This run uses the IHP SG13G2 PDK with a modified .lib file. The gates' delay, capacitance and power values were changed, so the results differ from those of the original IHP SG13G2. The other PDK files (.lef, .gds, wire RC) are unchanged.

$ cat config.mk
export PLATFORM = ihp-sg13g2
export DESIGN_NAME = sonic_rx_ctl_66
export DESIGN_NICKNAME = d
export VERILOG_FILES = /design/src/rtl/sonic_rx_ctl_66.sv
export SDC_FILE = /design/constraint.sdc
export NUM_CORES = 1
export LEC_CHECK = 0
export ABC_AREA = 1
export BUFFER_PORTS_ARGS = -buffer_cell sg13g2_buf_2
export CAP_MARGIN = 20
export CORE_AREA = 25 25 299 302
export CTS_CLUSTER_DIAMETER = 60
export DETAILED_ROUTE_END_ITERATION = 6
export DIE_AREA = 0 0 324 327
export GPL_TIMING_DRIVEN = 0
export LIB_FILES = /design/modified/sg13g2_stdcell_typ_1p20V_25C.lib
export PLACE_DENSITY = 0.81
export SETUP_SLACK_MARGIN = 0.15
export SKIP_LAST_GASP = 1
export SLEW_MARGIN = 20
export SYNTH_ARGS = -nofsm -noshare
export SYNTH_HDL_FRONTEND = slang
export SYNTH_SLANG_ARGS = --single-unit
$ cat constraint.sdc
create_clock -name clock -period 8.25 [get_ports clock]
set_clock_uncertainty 0.05 [all_clocks]
set_input_delay 1.65 -clock clock [delete_from_list [all_inputs] [get_ports clock]]
set_output_delay 1.65 -clock clock [all_outputs]
set_load 0.1 [all_outputs]
$ cat src/rtl/sonic_rx_ctl_66.sv
// Receive control path: bit-packs 66-bit rx blocks into 128-bit words and writes them into the
// rx circular buffer. It also tracks occupancy against the host DMA read pointer.
module sonic_rx_ctl_66 #(
    parameter int                    ADDR_WIDTH = 13,
    parameter int                    USED_WIDTH = 14,
    parameter logic [USED_WIDTH-1:0] THRESHOLD  = 14'h200
) (
    input  logic                  clock,
    input  logic                  reset,
    input  logic                  ena,
    input  logic                  block_lock,
    input  logic [65:0]           data_in,
    input  logic                  data_valid,
    input  logic [ADDR_WIDTH-1:0] host_rptr,
    output logic [127:0]          wr_data,
    output logic [ADDR_WIDTH-1:0] wr_address,
    output logic                  wr_en,
    output logic [USED_WIDTH-1:0] used_qwords,
    output logic                  full,
    output logic                  dma_ready,
    output logic                  overflow,
    output logic [15:0]           drop_count
);
    // The accumulator holds up to 127 leftover bits plus one 66-bit block.
    localparam int ACC_WIDTH = 194;

    logic [ACC_WIDTH-1:0]  acc;
    logic [ACC_WIDTH-1:0]  acc_sum;
    logic [7:0]            cnt;
    logic [8:0]            cnt_sum;
    logic [8:0]            cnt_wrap;
    logic [ADDR_WIDTH-1:0] wptr;
    logic [ADDR_WIDTH-1:0] words_used;
    logic                  accept;
    logic                  emit;
    logic                  space_full;
    logic                  do_write;
    logic                  do_drop;

    // The input side has no ready: a block is taken on any edge where ena, block_lock and
    // data_valid are all high. Buffer space is judged from the live pointers, so two
    // emissions on consecutive edges can never overwrite unread data.
    always_comb begin
        accept     = ena & block_lock & data_valid;
        acc_sum    = acc | (ACC_WIDTH'(data_in) << cnt);
        cnt_sum    = {1'b0, cnt} + 9'd66;
        cnt_wrap   = cnt_sum - 9'd128;
        emit       = accept & (cnt_sum >= 9'd128);
        words_used = wptr - host_rptr;
        space_full = &words_used;
        do_write   = emit & ~space_full;
        do_drop    = emit & space_full;
    end

    always_ff @(posedge clock or posedge reset) begin
        if (reset) begin
            acc         <= '0;
            cnt         <= '0;
            wptr        <= '0;
            wr_data     <= '0;
            wr_address  <= '0;
            wr_en       <= 1'b0;
            used_qwords <= '0;
            full        <= 1'b0;
            dma_ready   <= 1'b0;
            overflow    <= 1'b0;
            drop_count  <= '0;
        end else begin
            if (!block_lock) begin
                acc <= '0;
                cnt <= '0;
            end else if (accept) begin
                if (emit) begin
                    acc <= acc_sum >> 128;
                    cnt <= cnt_wrap[7:0];
                end else begin
                    acc <= acc_sum;
                    cnt <= cnt_sum[7:0];
                end
            end

            wr_en <= do_write;
            if (do_write) begin
                wr_data    <= acc_sum[127:0];
                wr_address <= wptr;
                wptr       <= wptr + 1'b1;
            end

            // A dropped word still advances the accumulator; only the write is lost.
            if (do_drop) begin
                overflow <= 1'b1;
                if (drop_count != 16'hFFFF) drop_count <= drop_count + 16'd1;
            end

            used_qwords <= USED_WIDTH'({words_used, 1'b0});
            full        <= space_full;

            if (!dma_ready && (used_qwords >= THRESHOLD)) dma_ready <= 1'b1;
            else if (dma_ready && (used_qwords == '0))    dma_ready <= 1'b0;
        end
    end
endmodule

$ cat ihp-sg13g2_excerpts/config.mk
# Excerpt of ihp-sg13g2/config.mk
# A value set with ?= is a default, which the design's own settings replace.
export DONT_USE_CELLS += \
sg13g2_lgcp_1 \
sg13g2_sighold \
sg13g2_slgcp_1 \
sg13g2_dfrbp_2
export MIN_ROUTING_LAYER    ?= Metal2
export MAX_ROUTING_LAYER    ?= Metal5
$ cat ihp-sg13g2_excerpts/tech.lef
# Excerpt of ihp-sg13g2/lef/sg13g2_tech.lef
LAYER Metal2
  TYPE ROUTING ;
  DIRECTION VERTICAL ;
  PITCH 0.48 ;
  WIDTH 0.20 ;
END Metal2
LAYER Metal3
  TYPE ROUTING ;
  DIRECTION HORIZONTAL ;
  PITCH 0.42 ;
  WIDTH 0.20 ;
END Metal3
LAYER Metal4
  TYPE ROUTING ;
  DIRECTION VERTICAL ;
  PITCH 0.48 ;
  WIDTH 0.20 ;
END Metal4
LAYER Metal5
  TYPE ROUTING ;
  DIRECTION HORIZONTAL ;
  PITCH 0.42 ;
  WIDTH 0.20 ;
END Metal5
# Excerpt of ihp-sg13g2/lef/sg13g2_stdcell.lef
SITE CoreSite
  CLASS CORE ;
  SIZE 0.48 BY 3.78 ;
END CoreSite
$ cat ihp-sg13g2_excerpts/setRC.tcl
# Excerpt of ihp-sg13g2/setRC.tcl
# Resistance in kohm and capacitance in pF, per um of wire. Final timing uses extracted values instead.
set_layer_rc -layer Metal2 -resistance 2.53519E-03 -capacitance 1.69121E-04
set_layer_rc -layer Metal3 -resistance 1.54329E-03 -capacitance 1.82832E-04
set_layer_rc -layer Metal4 -resistance 6.31424E-04 -capacitance 1.66454E-04
set_layer_rc -layer Metal5 -resistance 6.84051E-04 -capacitance 8.57431E-05
set_wire_rc -signal -resistance 2.07259E-03 -capacitance 1.73072E-04
set_wire_rc -clock -resistance 2.48603E-03 -capacitance 1.44812E-04
$ cat ihp-sg13g2_excerpts/modified/cells.lib
/* modified .lib (not the original values) */
/* Excerpt of the modified library that the flow read. It holds, for a selection of cell families,
   the type with the most instances after synthesis of the first run. Some cells of the worst setup
   path after synthesis of the first run are included. Delay tables are given for some arcs of that
   path, cut to the rows and columns near its slews and loads. The other tables are samples, cut to
   their first index points. Other cells, attributes and tables are omitted. */
/* /design/modified/sg13g2_stdcell_typ_1p20V_25C.lib (modified) */
library (sg13g2_stdcell_typ_1p20V_25C) {
  delay_model : table_lookup;
  capacitive_load_unit (1,pf);
  leakage_power_unit : "1pW";
  time_unit : "1ns";
  voltage_unit : "1V";
  input_threshold_pct_fall : 50;
  input_threshold_pct_rise : 50;
  nom_voltage : 1.2;
  output_threshold_pct_fall : 50;
  output_threshold_pct_rise : 50;
  slew_lower_threshold_pct_fall : 20;
  slew_lower_threshold_pct_rise : 20;
  slew_upper_threshold_pct_fall : 80;
  slew_upper_threshold_pct_rise : 80;
  power_lut_template (POWER_7x7ds1) {
    variable_1 : input_transition_time;
    variable_2 : total_output_net_capacitance;
  }
  lu_table_template (TIMING_DELAY_7x7ds1) {
    variable_1 : input_net_transition;
    variable_2 : total_output_net_capacitance;
  }
  power_lut_template (passive_POWER_7x1ds1) {
    variable_1 : input_transition_time;
  }
  cell (sg13g2_a21oi_1) {
    area : 9.072;
    cell_leakage_power : 54.949;
    pin (Y) {
      direction : "output";
      function : "!((A1*A2)+B1)";
      timing () {
        related_pin : "A1";
        timing_sense : negative_unate;
        timing_type : combinational;
        cell_rise (TIMING_DELAY_7x7ds1) {
          index_1 ("0.0186, 0.0966, 0.174");
          index_2 ("0.001, 0.0234");
          values ( \
            "0.0675507, 0.257332", \
            "0.104613, 0.304073", \
            "0.124901, 0.343371" \
          );
        }
      }
    }
    pin (A1) {
      direction : "input";
      capacitance : 0.00331531;
    }
    pin (A2) {
      direction : "input";
      capacitance : 0.00335444;
    }
    pin (B1) {
      direction : "input";
      capacitance : 0.00316612;
    }
  }
  cell (sg13g2_and3_1) {
    area : 12.7008;
    cell_leakage_power : 86.5306;
    pin (X) {
      direction : "output";
      function : "(A*B*C)";
      timing () {
        related_pin : "A";
        timing_sense : positive_unate;
        timing_type : combinational;
        cell_rise (TIMING_DELAY_7x7ds1) {
          index_1 ("0.0186, 0.0966");
          index_2 ("0.001, 0.0234, 0.039");
          values ( \
            "0.115073, 0.21185, 0.268123", \
            "0.155776, 0.253207, 0.309848" \
          );
        }
      }
    }
    pin (A) {
      direction : "input";
      capacitance : 0.00190179;
    }
    pin (B) {
      direction : "input";
      capacitance : 0.00188581;
    }
    pin (C) {
      direction : "input";
      capacitance : 0.00189186;
    }
  }
  cell (sg13g2_buf_1) {
    area : 7.2576;
    cell_leakage_power : 44.1268;
    pin (X) {
      direction : "output";
      function : "A";
    }
    pin (A) {
      direction : "input";
      capacitance : 0.00221812;
    }
  }
  cell (sg13g2_buf_16) {
    area : 45.36;
    pin (X) {
      direction : "output";
      function : "A";
      timing () {
        related_pin : "A";
        timing_sense : positive_unate;
        timing_type : combinational;
        cell_fall (TIMING_DELAY_7x7ds1) {
          index_1 ("0.0186, 0.0966, 0.174");
          index_2 ("0.001, 0.3744, 0.624");
          values ( \
            "0.0656478, 0.134742, 0.171924", \
            "0.104163, 0.174604, 0.211694", \
            "0.129736, 0.2023, 0.239515" \
          );
        }
      }
    }
    pin (A) {
      direction : "input";
      capacitance : 0.0167089;
    }
  }
  cell (sg13g2_dfrbpq_1) {
    area : 48.9888;
    cell_leakage_power : 311.415;
    pin (Q) {
      direction : "output";
      function : "IQ";
      timing () {
        related_pin : "CLK";
        timing_sense : non_unate;
        timing_type : rising_edge;
        cell_rise (TIMING_DELAY_7x7ds1) {
          index_1 ("0.0186, 0.0966, 0.174");
          index_2 ("0.001, 0.0234, 0.039");
          values ( \
            "0.217274, 0.307963, 0.368172", \
            "0.269497, 0.360986, 0.421356", \
            "0.305177, 0.396498, 0.456853" \
          );
        }
      }
    }
    pin (CLK) {
      direction : "input";
      capacitance : 0.00216035;
      internal_power () {
        rise_power (passive_POWER_7x1ds1) {
          index_1 ("0.0186, 0.0966, 0.174");
          values ( \
            "0.00817463, 0.00788877, 0.00790831" \
          );
        }
      }
    }
    pin (D) {
      direction : "input";
      capacitance : 0.0011073;
    }
    pin (RESET_B) {
      direction : "input";
      capacitance : 0.00396759;
    }
    ff (IQ,IQN) {
      clear : "RESET_B'";
      clocked_on : "CLK";
      next_state : "D";
    }
  }
  cell (sg13g2_inv_1) {
    area : 5.4432;
    cell_leakage_power : 24.5712;
    pin (Y) {
      direction : "output";
      function : "!(A)";
      timing () {
        related_pin : "A";
        timing_sense : negative_unate;
        timing_type : combinational;
        cell_rise (TIMING_DELAY_7x7ds1) {
          index_1 ("0.0186, 0.0966");
          index_2 ("0.001, 0.0234, 0.039");
          values ( \
            "0.0201534, 0.083199, 0.125574", \
            "0.0390367, 0.124831, 0.168895" \
          );
        }
      }
    }
    pin (A) {
      direction : "input";
      capacitance : 0.00263805;
    }
  }
  cell (sg13g2_mux2_1) {
    area : 18.144;
    cell_leakage_power : 105.926;
    pin (X) {
      direction : "output";
      function : "(!S*A0)+(S*A1)";
      timing () {
        related_pin : "A0";
        timing_sense : positive_unate;
        timing_type : combinational;
        cell_rise (TIMING_DELAY_7x7ds1) {
          index_1 ("0.0186, 0.0966, 0.174");
          index_2 ("0.001, 0.0234, 0.039");
          values ( \
            "0.0668757, 0.126655, 0.16423", \
            "0.0969375, 0.156998, 0.194655", \
            "0.117394, 0.178211, 0.215989" \
          );
        }
      }
    }
    pin (A0) {
      direction : "input";
      capacitance : 0.00225225;
    }
    pin (A1) {
      direction : "input";
      capacitance : 0.00233653;
    }
    pin (S) {
      direction : "input";
      capacitance : 0.00409075;
    }
  }
  cell (sg13g2_nand2_1) {
    area : 7.2576;
    cell_leakage_power : 33.3107;
    pin (Y) {
      direction : "output";
      function : "!(A*B)";
      internal_power () {
        related_pin : "B";
        rise_power (POWER_7x7ds1) {
          index_1 ("0.0186, 0.0966");
          index_2 ("0.001, 0.0234");
          values ( \
            "0.00178388, 0.0019188", \
            "0.00164437, 0.00179431" \
          );
        }
      }
    }
    pin (A) {
      direction : "input";
      capacitance : 0.00288593;
    }
    pin (B) {
      direction : "input";
      capacitance : 0.00297812;
    }
  }
  cell (sg13g2_nand3_1) {
    area : 9.072;
    pin (Y) {
      direction : "output";
      function : "!(A*B*C)";
      timing () {
        related_pin : "A";
        timing_sense : negative_unate;
        timing_type : combinational;
        cell_fall (TIMING_DELAY_7x7ds1) {
          index_1 ("0.0186, 0.0966");
          index_2 ("0.001, 0.0234");
          values ( \
            "0.0417331, 0.171231", \
            "0.0659496, 0.206227" \
          );
        }
      }
    }
    pin (A) {
      direction : "input";
      capacitance : 0.00287977;
    }
    pin (B) {
      direction : "input";
      capacitance : 0.00300949;
    }
    pin (C) {
      direction : "input";
      capacitance : 0.00297917;
    }
  }
  cell (sg13g2_nor2_1) {
    area : 7.2576;
    cell_leakage_power : 31.5109;
    pin (Y) {
      direction : "output";
      function : "!(A+B)";
    }
    pin (A) {
      direction : "input";
      capacitance : 0.00240214;
    }
    pin (B) {
      direction : "input";
      capacitance : 0.00230606;
    }
  }
  cell (sg13g2_nor2_2) {
    area : 10.8864;
    pin (Y) {
      direction : "output";
      function : "!(A+B)";
      timing () {
        related_pin : "B";
        timing_sense : negative_unate;
        timing_type : combinational;
        cell_rise (TIMING_DELAY_7x7ds1) {
          index_1 ("0.0186, 0.0966");
          index_2 ("0.001, 0.0234");
          values ( \
            "0.0329246, 0.105276", \
            "0.05468, 0.141237" \
          );
        }
      }
    }
    pin (A) {
      direction : "input";
      capacitance : 0.00458462;
    }
    pin (B) {
      direction : "input";
      capacitance : 0.00442741;
    }
  }
  cell (sg13g2_o21ai_1) {
    area : 9.072;
    cell_leakage_power : 88.648;
    pin (Y) {
      direction : "output";
      function : "!((A1+A2)*B1)";
      timing () {
        related_pin : "A1";
        timing_sense : negative_unate;
        timing_type : combinational;
        cell_rise (TIMING_DELAY_7x7ds1) {
          index_1 ("0.0186, 0.0966");
          index_2 ("0.001, 0.0234");
          values ( \
            "0.0588205, 0.196792", \
            "0.0839065, 0.225308" \
          );
        }
      }
      internal_power () {
        related_pin : "B1";
        rise_power (POWER_7x7ds1) {
          index_1 ("0.0186, 0.0966");
          index_2 ("0.001, 0.0234, 0.039");
          values ( \
            "0.00113925, 0.00148473, 0.0014796", \
            "0.00103608, 0.00132595, 0.00135217" \
          );
        }
      }
    }
    pin (A1) {
      direction : "input";
      capacitance : 0.00330412;
    }
    pin (A2) {
      direction : "input";
      capacitance : 0.00327379;
    }
    pin (B1) {
      direction : "input";
      capacitance : 0.00314544;
    }
  }
  cell (sg13g2_tielo) {
    area : 7.2576;
    cell_leakage_power : 26.6101;
    pin (L_LO) {
      direction : "output";
      function : "0";
    }
  }
  cell (sg13g2_xnor2_1) {
    area : 14.5152;
    cell_leakage_power : 95.4358;
    pin (Y) {
      direction : "output";
      function : "!(A^B)";
      timing () {
        related_pin : "A";
        timing_sense : non_unate;
        timing_type : combinational;
        cell_rise (TIMING_DELAY_7x7ds1) {
          index_1 ("0.0186, 0.0966");
          index_2 ("0.001, 0.0234");
          values ( \
            "0.0766985, 0.262845", \
            "0.115532, 0.308202" \
          );
        }
      }
    }
    pin (A) {
      direction : "input";
      capacitance : 0.00449743;
    }
    pin (B) {
      direction : "input";
      capacitance : 0.00407065;
    }
  }
}
# results with the modified .lib
# Cells and area after synthesis of the first run, for the excerpt's cell types
# synth_cells_by_type
lib_cell,n,area_um2
nand2_1,892,6473.8
o21ai_1,484,4390.8
dfrbpq_1,388,19007.7
inv_1,330,1796.3
nand3_1,258,2340.6
buf_1,161,1168.5
nor2_1,159,1154.0
a21oi_1,122,1106.8
mux2_1,57,1034.2
xnor2_1,24,348.4
nor2_2,7,76.2
and3_1,4,50.8
buf_16,1,45.4
tielo,1,7.3
types not in the excerpt (18),491,5580.9
total,3379,44581.5

# Worst setup path after synthesis of the first run, arc by arc
# OpenSTA, ideal clock, no wires.
# synth_path_start
kind,in2reg
input_arrival_ns,1.6500
# synth_arcs
lib_cell,pins,edge_in_out,input_transition_ns,load_pF,cell_delay_ns
inv_1,A to Y,fall to rise,0.0000,0.0075,0.0323
nor2_2,B to Y,rise to fall,0.0339,0.0058,0.0321
o21ai_1,A1 to Y,fall to rise,0.0234,0.0099,0.1150
nand2_2,A to Y,rise to fall,0.1166,0.0055,0.0610
nand2_2,A to Y,fall to rise,0.0439,0.0098,0.0386
nand2_2,A to Y,rise to fall,0.0359,0.0055,0.0406
nand2_2,A to Y,fall to rise,0.0433,0.0098,0.0384
nand2_2,A to Y,rise to fall,0.0364,0.0055,0.0407
nand2_2,A to Y,fall to rise,0.0437,0.0098,0.0386
nand2_2,A to Y,rise to fall,0.0371,0.0083,0.0472
nand2_2,A to Y,fall to rise,0.0509,0.0099,0.0407
nand2_2,A to Y,rise to fall,0.0395,0.0055,0.0416
[3 not listed],n/a,n/a,n/a,n/a,n/a
nand3_1,A to Y,rise to fall,0.0344,0.0084,0.0899
nand2_2,A to Y,fall to rise,0.0916,0.0058,0.0448
nand2_1,A to Y,rise to fall,0.0348,0.0028,0.0408
nand2_1,A to Y,fall to rise,0.0304,0.0057,0.0380
nand2_2,A to Y,rise to fall,0.0458,0.0069,0.0465
nor2_2,B to Y,fall to rise,0.0360,0.0138,0.0811
buf_8,A to X,rise to rise,0.0814,0.0347,0.1036
nand3_1,A to Y,rise to fall,0.0346,0.0035,0.0613
buf_4,A to X,fall to fall,0.0534,0.0306,0.1038
buf_16,A to X,fall to fall,0.0405,0.0550,0.0865
nand2_2,A to Y,fall to rise,0.0280,0.0057,0.0282
nand2_2,A to Y,rise to fall,0.0869,0.0011,0.0440
# synth_capture
t_arrival_ns,3.1485
t_required_ns,8.0322
path_slack_ns,4.8837

# results with the modified .lib
==> results.txt, run 1 <==
* Fraction of the cycle the final worst path needs: 53.3%
- The finished layout holds 4016 standard cells, fillers aside.
- Most used standard cells in the synthesized netlist: sg13g2_nand2_1 (892), sg13g2_o21ai_1 (484), sg13g2_dfrbpq_1 (388), sg13g2_inv_1 (330), sg13g2_nand3_1 (258)
* Clock slew at reported path FFs: 0.03 ns
* Power share of the combinational group: 36.7%
- Number of max-fanout violations in the final report: 0
- Summing all multi-input logic gate instances after layout gives 21000 µm².
- Pin slew with the least headroom to its limit: 0.650 ns
- Measured against its own limit, the worst slew margin works out to 74.1%.
* Starting DRC count in detailed routing: 2565
- Area taken by flip-flops and latches: 19000 µm²
* TritonCTS clock tree: done
* Pin count of the biggest net entering global routing: 9
- The number of global-route vias before repair is 24700.
* Area overhead of the layout relative to synthesis: 16.7%
- Top Ports: 259
- CTS built an H-tree with a depth of 3.
- Max frequency: 228 MHz
* Cell at the root of the clock tree: sg13g2_buf_8
- Delay-heaviest family, CP: buffers and inverters
- Total track usage: 15.0%
* Hold Violations, Final: 0
- The top cell type by area accounts for 42.6% of the synthesized area.
* Metal2 layer wirelength in the final routing: 56400 µm
* Sequential share of power: 38.0%
* Bufs on Longest Clock Path: 3
- For this configuration, the core starts out at a cell density of 60.0%.
- Min-delay worst type: reg -> reg
- The total overflow left after global routing is 0.
* Worst-case register-to-register setup slack: 4.89 ns
* Final max-slew violation count: 0
- The worst-case IR drop observed on VDD is 4.88 mV.
- Start point of the critical path: host_rptr[0]
- In this run the most critical hold path is launched from wr_data[24]$_DFFE_PP0P_.
- In the final design database the tool counted 4082 nets.
- Internal power comes to 0.00356 W.
* Number of buffers added by the clock tree synthesis step: 62
* Kind of critical path: in -> reg
- The smallest clock period supported by the final layout is computed as 4.39 ns.
* Endpoint of the lowest-slack register-to-register path: wr_data[29]$_DFFE_PP0P_
- After synthesis the cells add up to 44600 µm².
* Synthesized netlist cell count: 3379
- The run finished with clean final reports.
- Detailed placement finished with a half-perimeter wire length of 105000 µm.
- Placed cells: 3934
- In the post-synthesis netlist, the biggest area contributors are sg13g2_dfrbpq_1 (43%), sg13g2_nand2_1 (15%), sg13g2_o21ai_1 (9.8%).
- The most common cell in the synthesized netlist is sg13g2_nand2_1.
- The finished cells cover 52000 µm².
- The number of buffers and inverters on the critical path is 9.
- Required time at the worst-slack endpoint: 8.39 ns
- The first global-routing pass estimated 186000 µm of wire.
- Min-Delay Path Depth: 2
- Summing all placed instances gives a cell area of 49100 µm².
- The number of antenna diodes in the final layout is 0.
- The count of nets left with antenna violations once routing finished came out at 0.
* Core Region: 74300 µm²
* Pwr dens: 114 nW/µm²
* Critical R2R Launch: wptr[2]$_DFFE_PP0P_
- Per-cell routed wire length: 31.5 µm
- Count of buffers added by post-CTS timing repair for setup: 0
- The congestion estimate from routability-driven global placement came to 0.627.
- Num rows: 72
* IO buf count: 257
- Max-Cap Viols: 0
- Area of the die: 106000 µm²
- Final worst hold slack: 0.310 ns
- Cell accounting for the most synthesized area: sg13g2_dfrbpq_1
- Number of sinks on the clock net: 388
* Number of vias in the routed layout: 26100
- Commonest register cell after synthesis: sg13g2_dfrbpq_1
- Summed over all layers, the routed wires come to 127000 µm.
* Switch Pwr: 0.00236 W
* Die Y: 327 µm
* Crit-path max FO: 8
* Vias per cell: 6.49
- Once the clock tree was built, the resizer swapped 0 gates to a different size.
- Netlist cell types: 32
- Routed length on Metal3: 55800 µm
- The number of antenna violations at the first check in global routing was 0.
- Summed over all nets, wire length on Metal4 after detailed routing comes to 12600 µm.
- The clock network accounts for 25.2% of the total power.
* Number of buffers inserted for hold repair after clock tree synthesis: 0
* Sw Ratio: 39.9%
* Setup repair after global routing missed its margin: no
- Arrival time of the worst setup path: 4.54 ns
* Crit. End Element: flip-flop
* Latest clock arrival within the worst-skew pair: 0.38 ns
- Cell repeated most along the worst path: sg13g2_nand2_2
- Counting cells, the worst reg-to-reg path comes to 28.
- In the routed design, unresolved DRC markers number 0.
- Synthesized netlist net count: 3463
- Average cell area after synthesis: 13.2 µm²
- Total Negative Setup Slacks: 0 ns
- Setup violations remaining at the end of the flow were counted as 0.
* Leakage power: 802 nW
* Number of well-tap cells placed: 0
- For this run, the detailed router's first-pass iteration total came to 5.
- Synth Register Bits: 388
- DIE WIDTH: 324 µm
* Standard cell with the maximum stage delay on the critical path: sg13g2_buf_1
* WHS Endpoint: wr_data[24]$_DFFE_PP0P_
* Startpoint type of the worst setup path: input pin
- Of the cells placed in the final design, the portion with a size suffix greater than 1 is 12.1%.
* Warnings, synthesis: 1
* # fillers: 3731
* Biggest cell delay along the critical path: 0.37 ns
- Of the synthesized area, sequential elements account for 42.6%.
flip-flops by register name (all words and copies together) (netlist names):
signal / count
overflow: 1
wr_data: 128
full: 1
wptr: 13
wr_address: 13
used_qwords: 13
wr_en: 1
dma_ready: 1
cnt: 7
drop_count: 16
acc: 194
power groups by stage:
stage	sequential, W	clock [W]	combinational (W)
finish	0.00225	0.00149	0.00217
global route	0.00227	0.00155	0.00232
CTS	0.00225	0.00148	0.00213
detailed placement	0.00227	0	0.00212
global placement	0.00231	0	0.00205
floorplan	0.00295	0	0.000803
metrics by stage:
| stage | worst slack, ns | util, % | power [W] |
|---|---|---|---|
| floorplan | 0.940 | - | 0.00375 |
| global placement | -1.81 | 63.1 | 0.00436 |
| detailed placement | 3.50 | 66.0 | 0.00438 |
| CTS | 3.89 | 70.0 | 0.00586 |
| global route | 3.67 | 70.0 | 0.00614 |
| finish | 3.86 | 70.0 | 0.00592 |
worst max path at each step:
stage	end	cells after the start
CTS	wr_data[29]$_DFFE_PP0P_	30
finish	wr_data[29]$_DFFE_PP0P_	30
global route	wr_data[30]$_DFFE_PP0P_	30
floorplan	acc[0]$_DFFE_PP0P_	1
global placement	wr_data[101]$_DFFE_PP0P_	2
detailed placement	wr_data[29]$_DFFE_PP0P_	30
cells by family after synthesis:
| family | after synthesis | share of synthesized area, % |
|---|---|---|
| muxes | 57 | 2.32 |
| DFF | 388 | 42.6 |
| xor gates and xnor gates | 34 | 1.11 |
| AOI/OAI and AO/OA | 689 | 14.7 |
| buffers and inverters | 595 | 10.3 |
| other | 1 | 0.0163 |
| and+or+nand+nor | 1615 | 29.0 |
metal layers:
layer	GRT usage [%]	part of all wire, %	vias to the layer above
Metal1	-	-	12400
Metal3	24.2	44	1597
Metal2	35.3	45	12000
Metal4	1.57	9.9	150
Metal5	0.341	1.4	-
final cells by class:
cell class                 count  area share, %
multi-input combinational   2395           40.4
sequential                   388           36.5
inverter                     332           3.49
buffer                       263           5.31
tie                            1         0.0140
clock inverter                 7          0.105
clock buffer                  75           5.56
timing repair buffer         555           8.64
cells in the final DEF (no fill, tap or decap), types with 9 or more instances in the layout:
cell type,netlist,routed
sg13g2_nand2_2,39,39
sg13g2_o21ai_1,484,484
sg13g2_dfrbpq_1,388,388
sg13g2_a21oi_1,122,122
sg13g2_nand2_1,892,892
sg13g2_nor2_1,159,159
sg13g2_xor2_1,10,10
sg13g2_inv_1,330,330
sg13g2_nand3_1,258,258
sg13g2_a21o_1,74,74
sg13g2_buf_8,36,49
sg13g2_xnor2_1,24,24
sg13g2_nand2b_1,139,139
sg13g2_buf_16,1,57
sg13g2_buf_4,20,20
sg13g2_nor3_1,9,9
sg13g2_mux2_1,57,57
sg13g2_nand4_1,16,16
sg13g2_nor2b_1,75,75
sg13g2_buf_2,45,302
sg13g2_buf_1,161,465
worst register-to-register path, delay by kind of cell (launching register included):
family                    cells  stage delay [ns]
DFF                           1             0.26
buffers and inverters         8             1.49
and+or+nand+nor              19             1.19
xor gates and xnor gates      1             0.18
Note: power is estimated with default switching activity, not from simulation.
==> run 2, diff against run 1 <==
- ABC_AREA: 1 -> 0
- CORE_AREA: 25 25 299 302 -> 25 25 300 303
- DIE_AREA: 0 0 324 327 -> 0 0 325 328
- PLACE_DENSITY: 0.81 -> 0.78
- clock period: 8.25 -> 4 ns (I/O delays scaled with it)
# results with the modified .lib
==> run 2 against run 1 <==
  * Flip-flop and latch count stayed put
  * Register-to-register slack worse by 4.5 ns
  * Design area shrank 8.9%
  * Via count fell by 18%
  * Largest cell class is now registers
  * Combinational power increased by 41%
  * Wire length shrank 6.6%
  * Critical path depth fell by 10
==> results.txt, run 2 <==
* Sequential share of power: 42.9%
- The worst setup path is captured at a flip-flop.
* Biggest cell delay along the critical path: 0.36 ns
* Max frequency: 276 MHz
- Power share of the combinational group: 28.7%
* Registers with the most flip-flops: acc x194, wr_data x128, drop_count x16
* Most used standard cells in the synthesized netlist: sg13g2_dfrbpq_1 (388), sg13g2_mux2_1 (272), sg13g2_a21oi_1 (256), sg13g2_o21ai_1 (239), sg13g2_nor2_1 (216)
- Finished Core Util: 62.6%
* CTS-repair resized insts: 0
- The internal power of the cells totals 0.00688 W.
* Kind of critical path: in -> reg
- Hold is met by 0.307 ns.
- Area of the die: 107000 µm²
* Number of sinks on the clock net: 388
- Number of vias in the routed layout: 21300
- Core Region: 75800 µm²
* Count of buffers added by post-CTS timing repair for setup: 0
* Switch Pwr: 0.00378 W
* Required time at the worst-slack endpoint: 4.13 ns
* Area overhead of the layout relative to synthesis: 16.9%
* Synth Register Bits: 388
- For this block, the initial DRC count from the detailed router was 1982.
- Fraction of the cycle the final worst path needs: 90.4%
- Synthesized netlist cell count: 2419
- Largest Register: acc
* Portion of the post-synthesis area used by sequential elements: 46.9%
* Crit-path max FO: 8
- Clock-pin slew was measured on the worst setup and hold paths at 0.03 ns.
* Max-Cap Viols: 0
- For this run, the post-layout net count is 3047.
- Largest register FFs: 194
- Number of max-fanout violations in the final report: 0
- Traced cell by cell, the critical path runs through buf_2 > nor2b_2 > buf_8 > a221oi_1 > buf_2 > o21ai_1 > buf_4 > nand4_1 > buf_4 > a221oi_1 > or4_1 > nor4_2 > a21oi_2 > buf_4 > buf_8 > buf_1 > buf_8 > buf_1 > o21ai_1 > o21ai_1.
* Sw Ratio: 35.5%
- Num rows: 73
- The number of nets handed over by synthesis was 2503.
- In this run the deepest clock path goes through 3 buffers.
* Leakage power: 982 nW
- Number of buffers inserted for hold repair after clock tree synthesis: 0
- In the routed layout, each cell is associated on average with a via count of 7.14.
- 259 I/O pins were placed.
- The run finished with clean final reports.
- Global-route wire length before repair: 170000 µm
* DIE WIDTH: 325 µm
- The smallest clock period supported by the final layout is computed as 3.62 ns.
* DRC errors left: 0
- Total track usage: 14.0%
* Cell accounting for the most synthesized area: sg13g2_dfrbpq_1
- Fraction of layout instances using a drive strength above 1: 15.1%
- H-tree depth reported by CTS: 3
- Entering global routing, the biggest net connects 9 pins.
- Average cell area after synthesis: 16.8 µm²
- Commonest register cell after synthesis: sg13g2_dfrbpq_1
* Number of detailed-routing iterations run before antenna repair: 5
- Pwr dens: 225 nW/µm²
* Top library cells by usage in the layout, fill and taps aside: sg13g2_buf_1 (416), sg13g2_dfrbpq_1 (388), sg13g2_buf_2 (286)
- Number of buffers added by the clock tree synthesis step: 62
- Hold Violations, Final: 0
- Pin slew with the least headroom to its limit: 0.637 ns
- The number of buffers and inverters on the critical path is 10.
* Die Y: 328 µm
- Relative slew slack: 74.6%
* Number of antenna violations at the first check in global routing: 0
- The filler cells instantiated in the layout total 3804.
- Starting density of the core: 53.5%
- Ranked by total cell area, the synthesized netlist is headed by sg13g2_dfrbpq_1 (47%), sg13g2_mux2_1 (12%), sg13g2_a21oi_1 (5.7%).
- Antenna Cells: 0
- Setup repair after global routing left no endpoint under its margin.
- Remaining number of nets flagged by the antenna check after routing: 0
- The min-delay analysis places its worst path in the category reg -> reg.
- For this floorplan the total number of well-tap instances is 0.
* Share of the synthesized area in the top cell type: 46.9%
* Post-synth design cell area: 40500 µm²
- Clock share of power: 28.4%
- Setup WS post-layout: 0.383 ns
- IO buf count: 252
- At the later pin of the worst-skew pair, clock insertion delay measures 0.37 ns.
- Cell at the root of the clock tree: sg13g2_buf_8
* Post-detailed-routing wire length: 118000 µm
- STA puts the critical path data arrival time at 3.74 ns.
* TritonCTS clock tree: done
- Total overflow reported by the global router: 0
- Synthesis instantiated 36 different standard cells from the library.
* GPL Wtd Cong: 0.632
- Startpoint type of the worst setup path: input pin
- Detailed placement ended at an HPWL of 97400 µm.
- Total Negative Setup Slacks: 0 ns
- # setup viols final: 0
* Standard cell with the maximum stage delay on the critical path: sg13g2_or4_1
- Before CTS, the worst setup slack after placement is -0.0735 ns.
* Worst IR drop on VDD: 4.50 mV
- The final number of max-transition violations is 0.
- Count leader, synth: sg13g2_dfrbpq_1
- Leading cell type in the layout, fill and taps excluded: sg13g2_buf_1
- For this run, the number of Yosys warnings is 1.
- Broken down by cell family, the worst path's largest delay share belongs to buffers and inverters.
* Via count of the first global-routing pass: 21300
- Per-cell routed wire length: 39.7 µm
run 2: layout make-up:
cell class              count  area [µm²]  area share, %
inverters                 100         546           1.15
clock inverters             9        72.6          0.153
multi-input cells        1665       18300           38.6
plain buffers             265        2700           5.69
clock buffers              70        2840           5.99
flip-flops and latches    388       19000           40.1
tie cells                   1        7.26         0.0153
repair buffers            480        3940           8.32
run 2: layer usage:
layer | track usage (%) | vias to the layer above | wire [µm]
Metal1 | - | 9840 | -
Metal2 | 30.9 | 9970 | 50300
Metal3 | 22.7 | 1299 | 52900
Metal4 | 3.32 | 150 | 13500
Metal5 | 0.273 | - | 1380
run 2: cells by family (layout without fill, tap and decap cells):
kind of cell / after synthesis / after routing / share of synthesized area, %
AOI/OAI and AO/OA: 690 / 690 / 17.7
xor gates and xnor gates: 43 / 43 / 1.54
buffers and inverters: 365 / 924 / 8.00
DFF: 388 / 388 / 46.9
muxes: 272 / 272 / 12.2
other: 1 / 1 / 0.0179
and+or+nand+nor: 660 / 660 / 13.7
run 2: worst register-to-register path, stage by stage, from the launching register on:
cell	delay, ns
sg13g2_dfrbpq_1	0.25
sg13g2_buf_2	0.10
sg13g2_buf_1	0.16
sg13g2_buf_2	0.15
sg13g2_buf_1	0.21
sg13g2_buf_4	0.15
sg13g2_buf_1	0.19
sg13g2_a21oi_2	0.45
sg13g2_nand2b_1	0.13
sg13g2_a21oi_1	0.53
sg13g2_a21oi_1	0.51
sg13g2_nor2_1	0.17
sg13g2_o21ai_1	0.09
sg13g2_a221oi_1	0.23
run 2: stage by stage:
stage	instance area [µm²]	std cells	power [W]
2_1_floorplan	40500	2419	0.00683
4_1_cts	47400	2978	0.0107
3_3_place_gp	42800	2671	0.00758
5_1_grt	47400	2978	0.0110
3_5_place_dp	44500	2899	0.00765
6_report	47400	2978	0.0107
run 2: power groups by stage:
stage	Sequential [W]	Combinational [W]	Clock [W]
6_report	0.00457	0.00306	0.00303
2_1_floorplan	0.00616	0.000675	0
5_1_grt	0.00462	0.00321	0.00317
3_3_place_gp	0.00463	0.00295	0
3_5_place_dp	0.00460	0.00304	0
4_1_cts	0.00458	0.00305	0.00302
run 2: worst paths after layout:
kind	from	to	slack [ns]	cells past startpoint
setup / recovery	host_rptr[0]	wr_data[61]$_DFFE_PP0P_	0.38	20
hold / removal	acc[178]$_DFFE_PP0P_	acc[178]$_DFFE_PP0P_	0.31	1
setup reg to reg	cnt[2]$_DFFE_PP0P_	acc[50]$_DFFE_PP0P_	0.40	13
hold reg to reg	acc[178]$_DFFE_PP0P_	acc[178]$_DFFE_PP0P_	0.31	1
max in group asynchronous	reset	acc[102]$_DFFE_PP0P_	1.87	8
min in group asynchronous	reset	cnt[3]$_DFFE_PP0P_	0.91	3
==> run 3, diff against run 2 <==
- SETUP_SLACK_MARGIN: 0.15 -> 0.5
# results with the modified .lib
==> run 3 against run 2 <==
  * Cell count did not move
  * Count of clock-buffer cells in the layout rose by 8
  * Clock power up 6%
  * Sequential power hardly changed
  * Register-to-register slack gained 0.23 ns
  * Non-clock buffer count grew 1
  * Fmax is 6.5% higher
  * Hold slack is essentially flat
  * Power increased by 1.7%
  * Critical path depth shrank 1
==> results.txt, run 3 (synthesis results as in run 2) <==
- Max frequency: 294 MHz
- DIE WIDTH: 325 µm
* Outcome: finished, final reports clean
- Once the floorplan was initialized, standard cells occupied 53.5% of the core.
* Cell at the root of the clock tree: sg13g2_buf_8
- In the finished design, the share of the clock period the worst path needs comes to 84.9%.
* Vias per cell: 7.19
- Setup violations remaining at the end of the flow were counted as 0.
* Sw Ratio: 35.2%
- For the worst-skew pair, the clock arrives at the later sink with an insertion delay of 0.37 ns.
- Global routing consumed, over all layers together, 14.0% of the routing resources.
* Power share of the combinational group: 28.3%
- The final number of max-transition violations was 0.
- For this design the static power due to leakage is 983 nW.
- TritonCTS built the clock tree.
- Remaining number of nets flagged by the antenna check after routing: 0
- Fraction of layout instances using a drive strength above 1: 15.7%
- The wire-length estimate of the detail-placed layout is 97700 µm.
* Required time at the worst-slack endpoint: 4.12 ns
- The die covers 107000 µm².
* Num rows: 73
* Registers with the most flip-flops: acc x194, wr_data x128, drop_count x16
- After the last flow step, the layout net total stands at 3049.
- Input and output buffers added on the ports amount to 252.
* Number of detailed-routing iterations run before antenna repair: 5
- The first global-routing pass estimated 170000 µm of wire.
- STA classifies the critical path endpoint as a flip-flop.
- The top cell types in the final layout, fill and taps aside, are sg13g2_buf_1 (406), sg13g2_dfrbpq_1 (388), sg13g2_buf_2 (295).
- In this run, CTS created clock tree buffers numbering 63.
- No sink is reached through more buffers than the 3 on the longest clock path.
- Summing internal, switching and leakage power gives 0.0109 W.
- The congestion estimate from routability-driven global placement came to 0.635.
* Largest register FFs: 194
- Max-Cap Viols: 0
- Clock slew at reported path FFs: 0.03 ns
* Startpoint type of the worst setup path: input pin
- The region available for standard cell placement spans 75800 µm².
- Before CTS, the worst setup slack after placement is -0.00174 ns.
* Pint: 0.00704 W
- For this run the aggregate overflow at the end of global routing stands at 0.
* Total Negative Setup Slacks: 0 ns
- Via count of the first global-routing pass: 21300
- Power spread over the standard cell area amounts to 228 nW/µm².
- Number of max-fanout violations in the final report: 0
- Number of sinks on the clock net: 388
- Starting DRC count in detailed routing: 2136
- Clock share of power: 29.6%
- The worst pin sits at a relative slew slack of 74.1%.
- After detailed routing, the average wire length per cell comes to 39.9 µm.
- The number of antenna diodes in the final layout is 0.
- In this run the number of H-tree levels came out at 3.
* Number of buffers inserted for hold repair after clock tree synthesis: 0
* Number of vias in the routed layout: 21400
- The worst-case IR drop observed on VDD is 4.11 mV.
- Top Ports: 259
- Hold Violations, Final: 0
* Setup repair after global routing missed its margin: yes
- The number of antenna violations at the first check in global routing was 0.
* Leading cell type in the layout, fill and taps excluded: sg13g2_buf_1
- STA puts the critical path data arrival time at 3.51 ns.
* Crit-path max FO: 8
- Pin count of the biggest net entering global routing: 9
- Post-detailed-routing wire length: 119000 µm
* Switch Pwr: 0.00382 W
- At the pin with the least slew margin, the transition time is 0.650 ns.
* Min-delay worst type: reg -> reg
- Area overhead of the layout relative to synthesis: 17.6%
- Final period demand of the worst path: 3.40 ns
* DRC errors left: 0
- Largest Register: acc
* Sequential share of power: 42.2%
- The tightest hold path in the finished design has a slack of 0.307 ns.
- Kind of critical path: in -> reg
- Setup slack on the critical path of the routed design comes to 0.603 ns.
- Die Y: 328 µm
* Number of well-tap cells placed: 0
## run 3: cell types whose count changed in the layout (fill, tap and decap cells not counted)
cell | before | now
sg13g2_a21oi_2 | 19 | 27
sg13g2_buf_1 | 416 | 406
sg13g2_a21oi_1 | 256 | 248
sg13g2_inv_2 | 8 | 0
sg13g2_buf_16 | 61 | 65
sg13g2_buf_8 | 38 | 40
sg13g2_buf_4 | 14 | 18
sg13g2_buf_2 | 286 | 295
sg13g2_inv_4 | 2 | 1
## run 3: what timing repair did
item,in CTS,in global routing
endpoints found under the setup margin,80,126
cloned,0,0
setup buffers,0,2
resized for setup,6,20
pin swaps,0,4
## run 3: cell type report
class                   instances  area [µm²]
fillers                      3716       28100
multi-input cells            1665       18300
clock buffers                  78        3080
tie cells                       1        7.26
plain buffers                 265        2700
inverters                     100         550
repair buffers                481        4000
flip-flops and latches        388       19000
## run 3: power by group through the flow
stage / Combinational [W] / Sequential [W] / Clock (W)
finish: 0.00307 / 0.00457 / 0.00321
global route: 0.00322 / 0.00461 / 0.00333
CTS: 0.00306 / 0.00458 / 0.00319
detailed placement: 0.00304 / 0.00460 / 0
global placement: 0.00295 / 0.00460 / 0
floorplan: 0.000675 / 0.00614 / 0
## run 3: worst max-delay path: stages
cell	delay, ns
sg13g2_buf_2	0.07
sg13g2_nor2b_1	0.12
sg13g2_buf_4	0.12
sg13g2_a221oi_1	0.06
sg13g2_buf_2	0.13
sg13g2_o21ai_1	0.10
sg13g2_buf_4	0.14
sg13g2_nand4_1	0.12
sg13g2_buf_4	0.12
sg13g2_and4_1	0.11
sg13g2_or4_1	0.33
sg13g2_nor4_2	0.23
sg13g2_buf_1	0.13
sg13g2_nand3_1	0.17
sg13g2_buf_4	0.18
sg13g2_buf_16	0.09
sg13g2_buf_1	0.17
sg13g2_nor3_2	0.14
sg13g2_xnor2_1	0.16
## run 3: path summary, 6_finish.rpt
check,from,cells after the start,slack (ns),to
worst max-delay path,host_rptr[1],19,0.60,drop_count[11]$_DFFE_PP0P_
worst min-delay path,acc[179]$_DFFE_PP0P_,1,0.31,acc[179]$_DFFE_PP0P_
worst max register to register,cnt[2]$_DFFE_PP0P_,15,0.63,wr_data[123]$_DFFE_PP0P_
worst min register to register,acc[179]$_DFFE_PP0P_,1,0.31,acc[179]$_DFFE_PP0P_
max in group asynchronous,reset,7,1.86,acc[153]$_DFFE_PP0P_
min in group asynchronous,reset,4,1.14,cnt[1]$_DFFE_PP0P_
## run 3: metrics by stage
stage	utilization, %	area, µm²	instances
2_1_floorplan	-	40500	2419
3_3_place_gp	56.5	42800	2671
3_5_place_dp	58.7	44500	2898
4_1_cts	62.8	47600	2976
5_1_grt	62.9	47700	2978
6_report	62.9	47700	2978
## run 3: metal layers
metal / up-vias / global-route usage (%) / wire length [µm]
Metal4: 95 / 3.30 / 14000
Metal3: 1376 / 23.0 / 54100
Metal1: 9848 / - / -
Metal5: - / 0.146 / 894
Metal2: 10100 / 30.8 / 49800
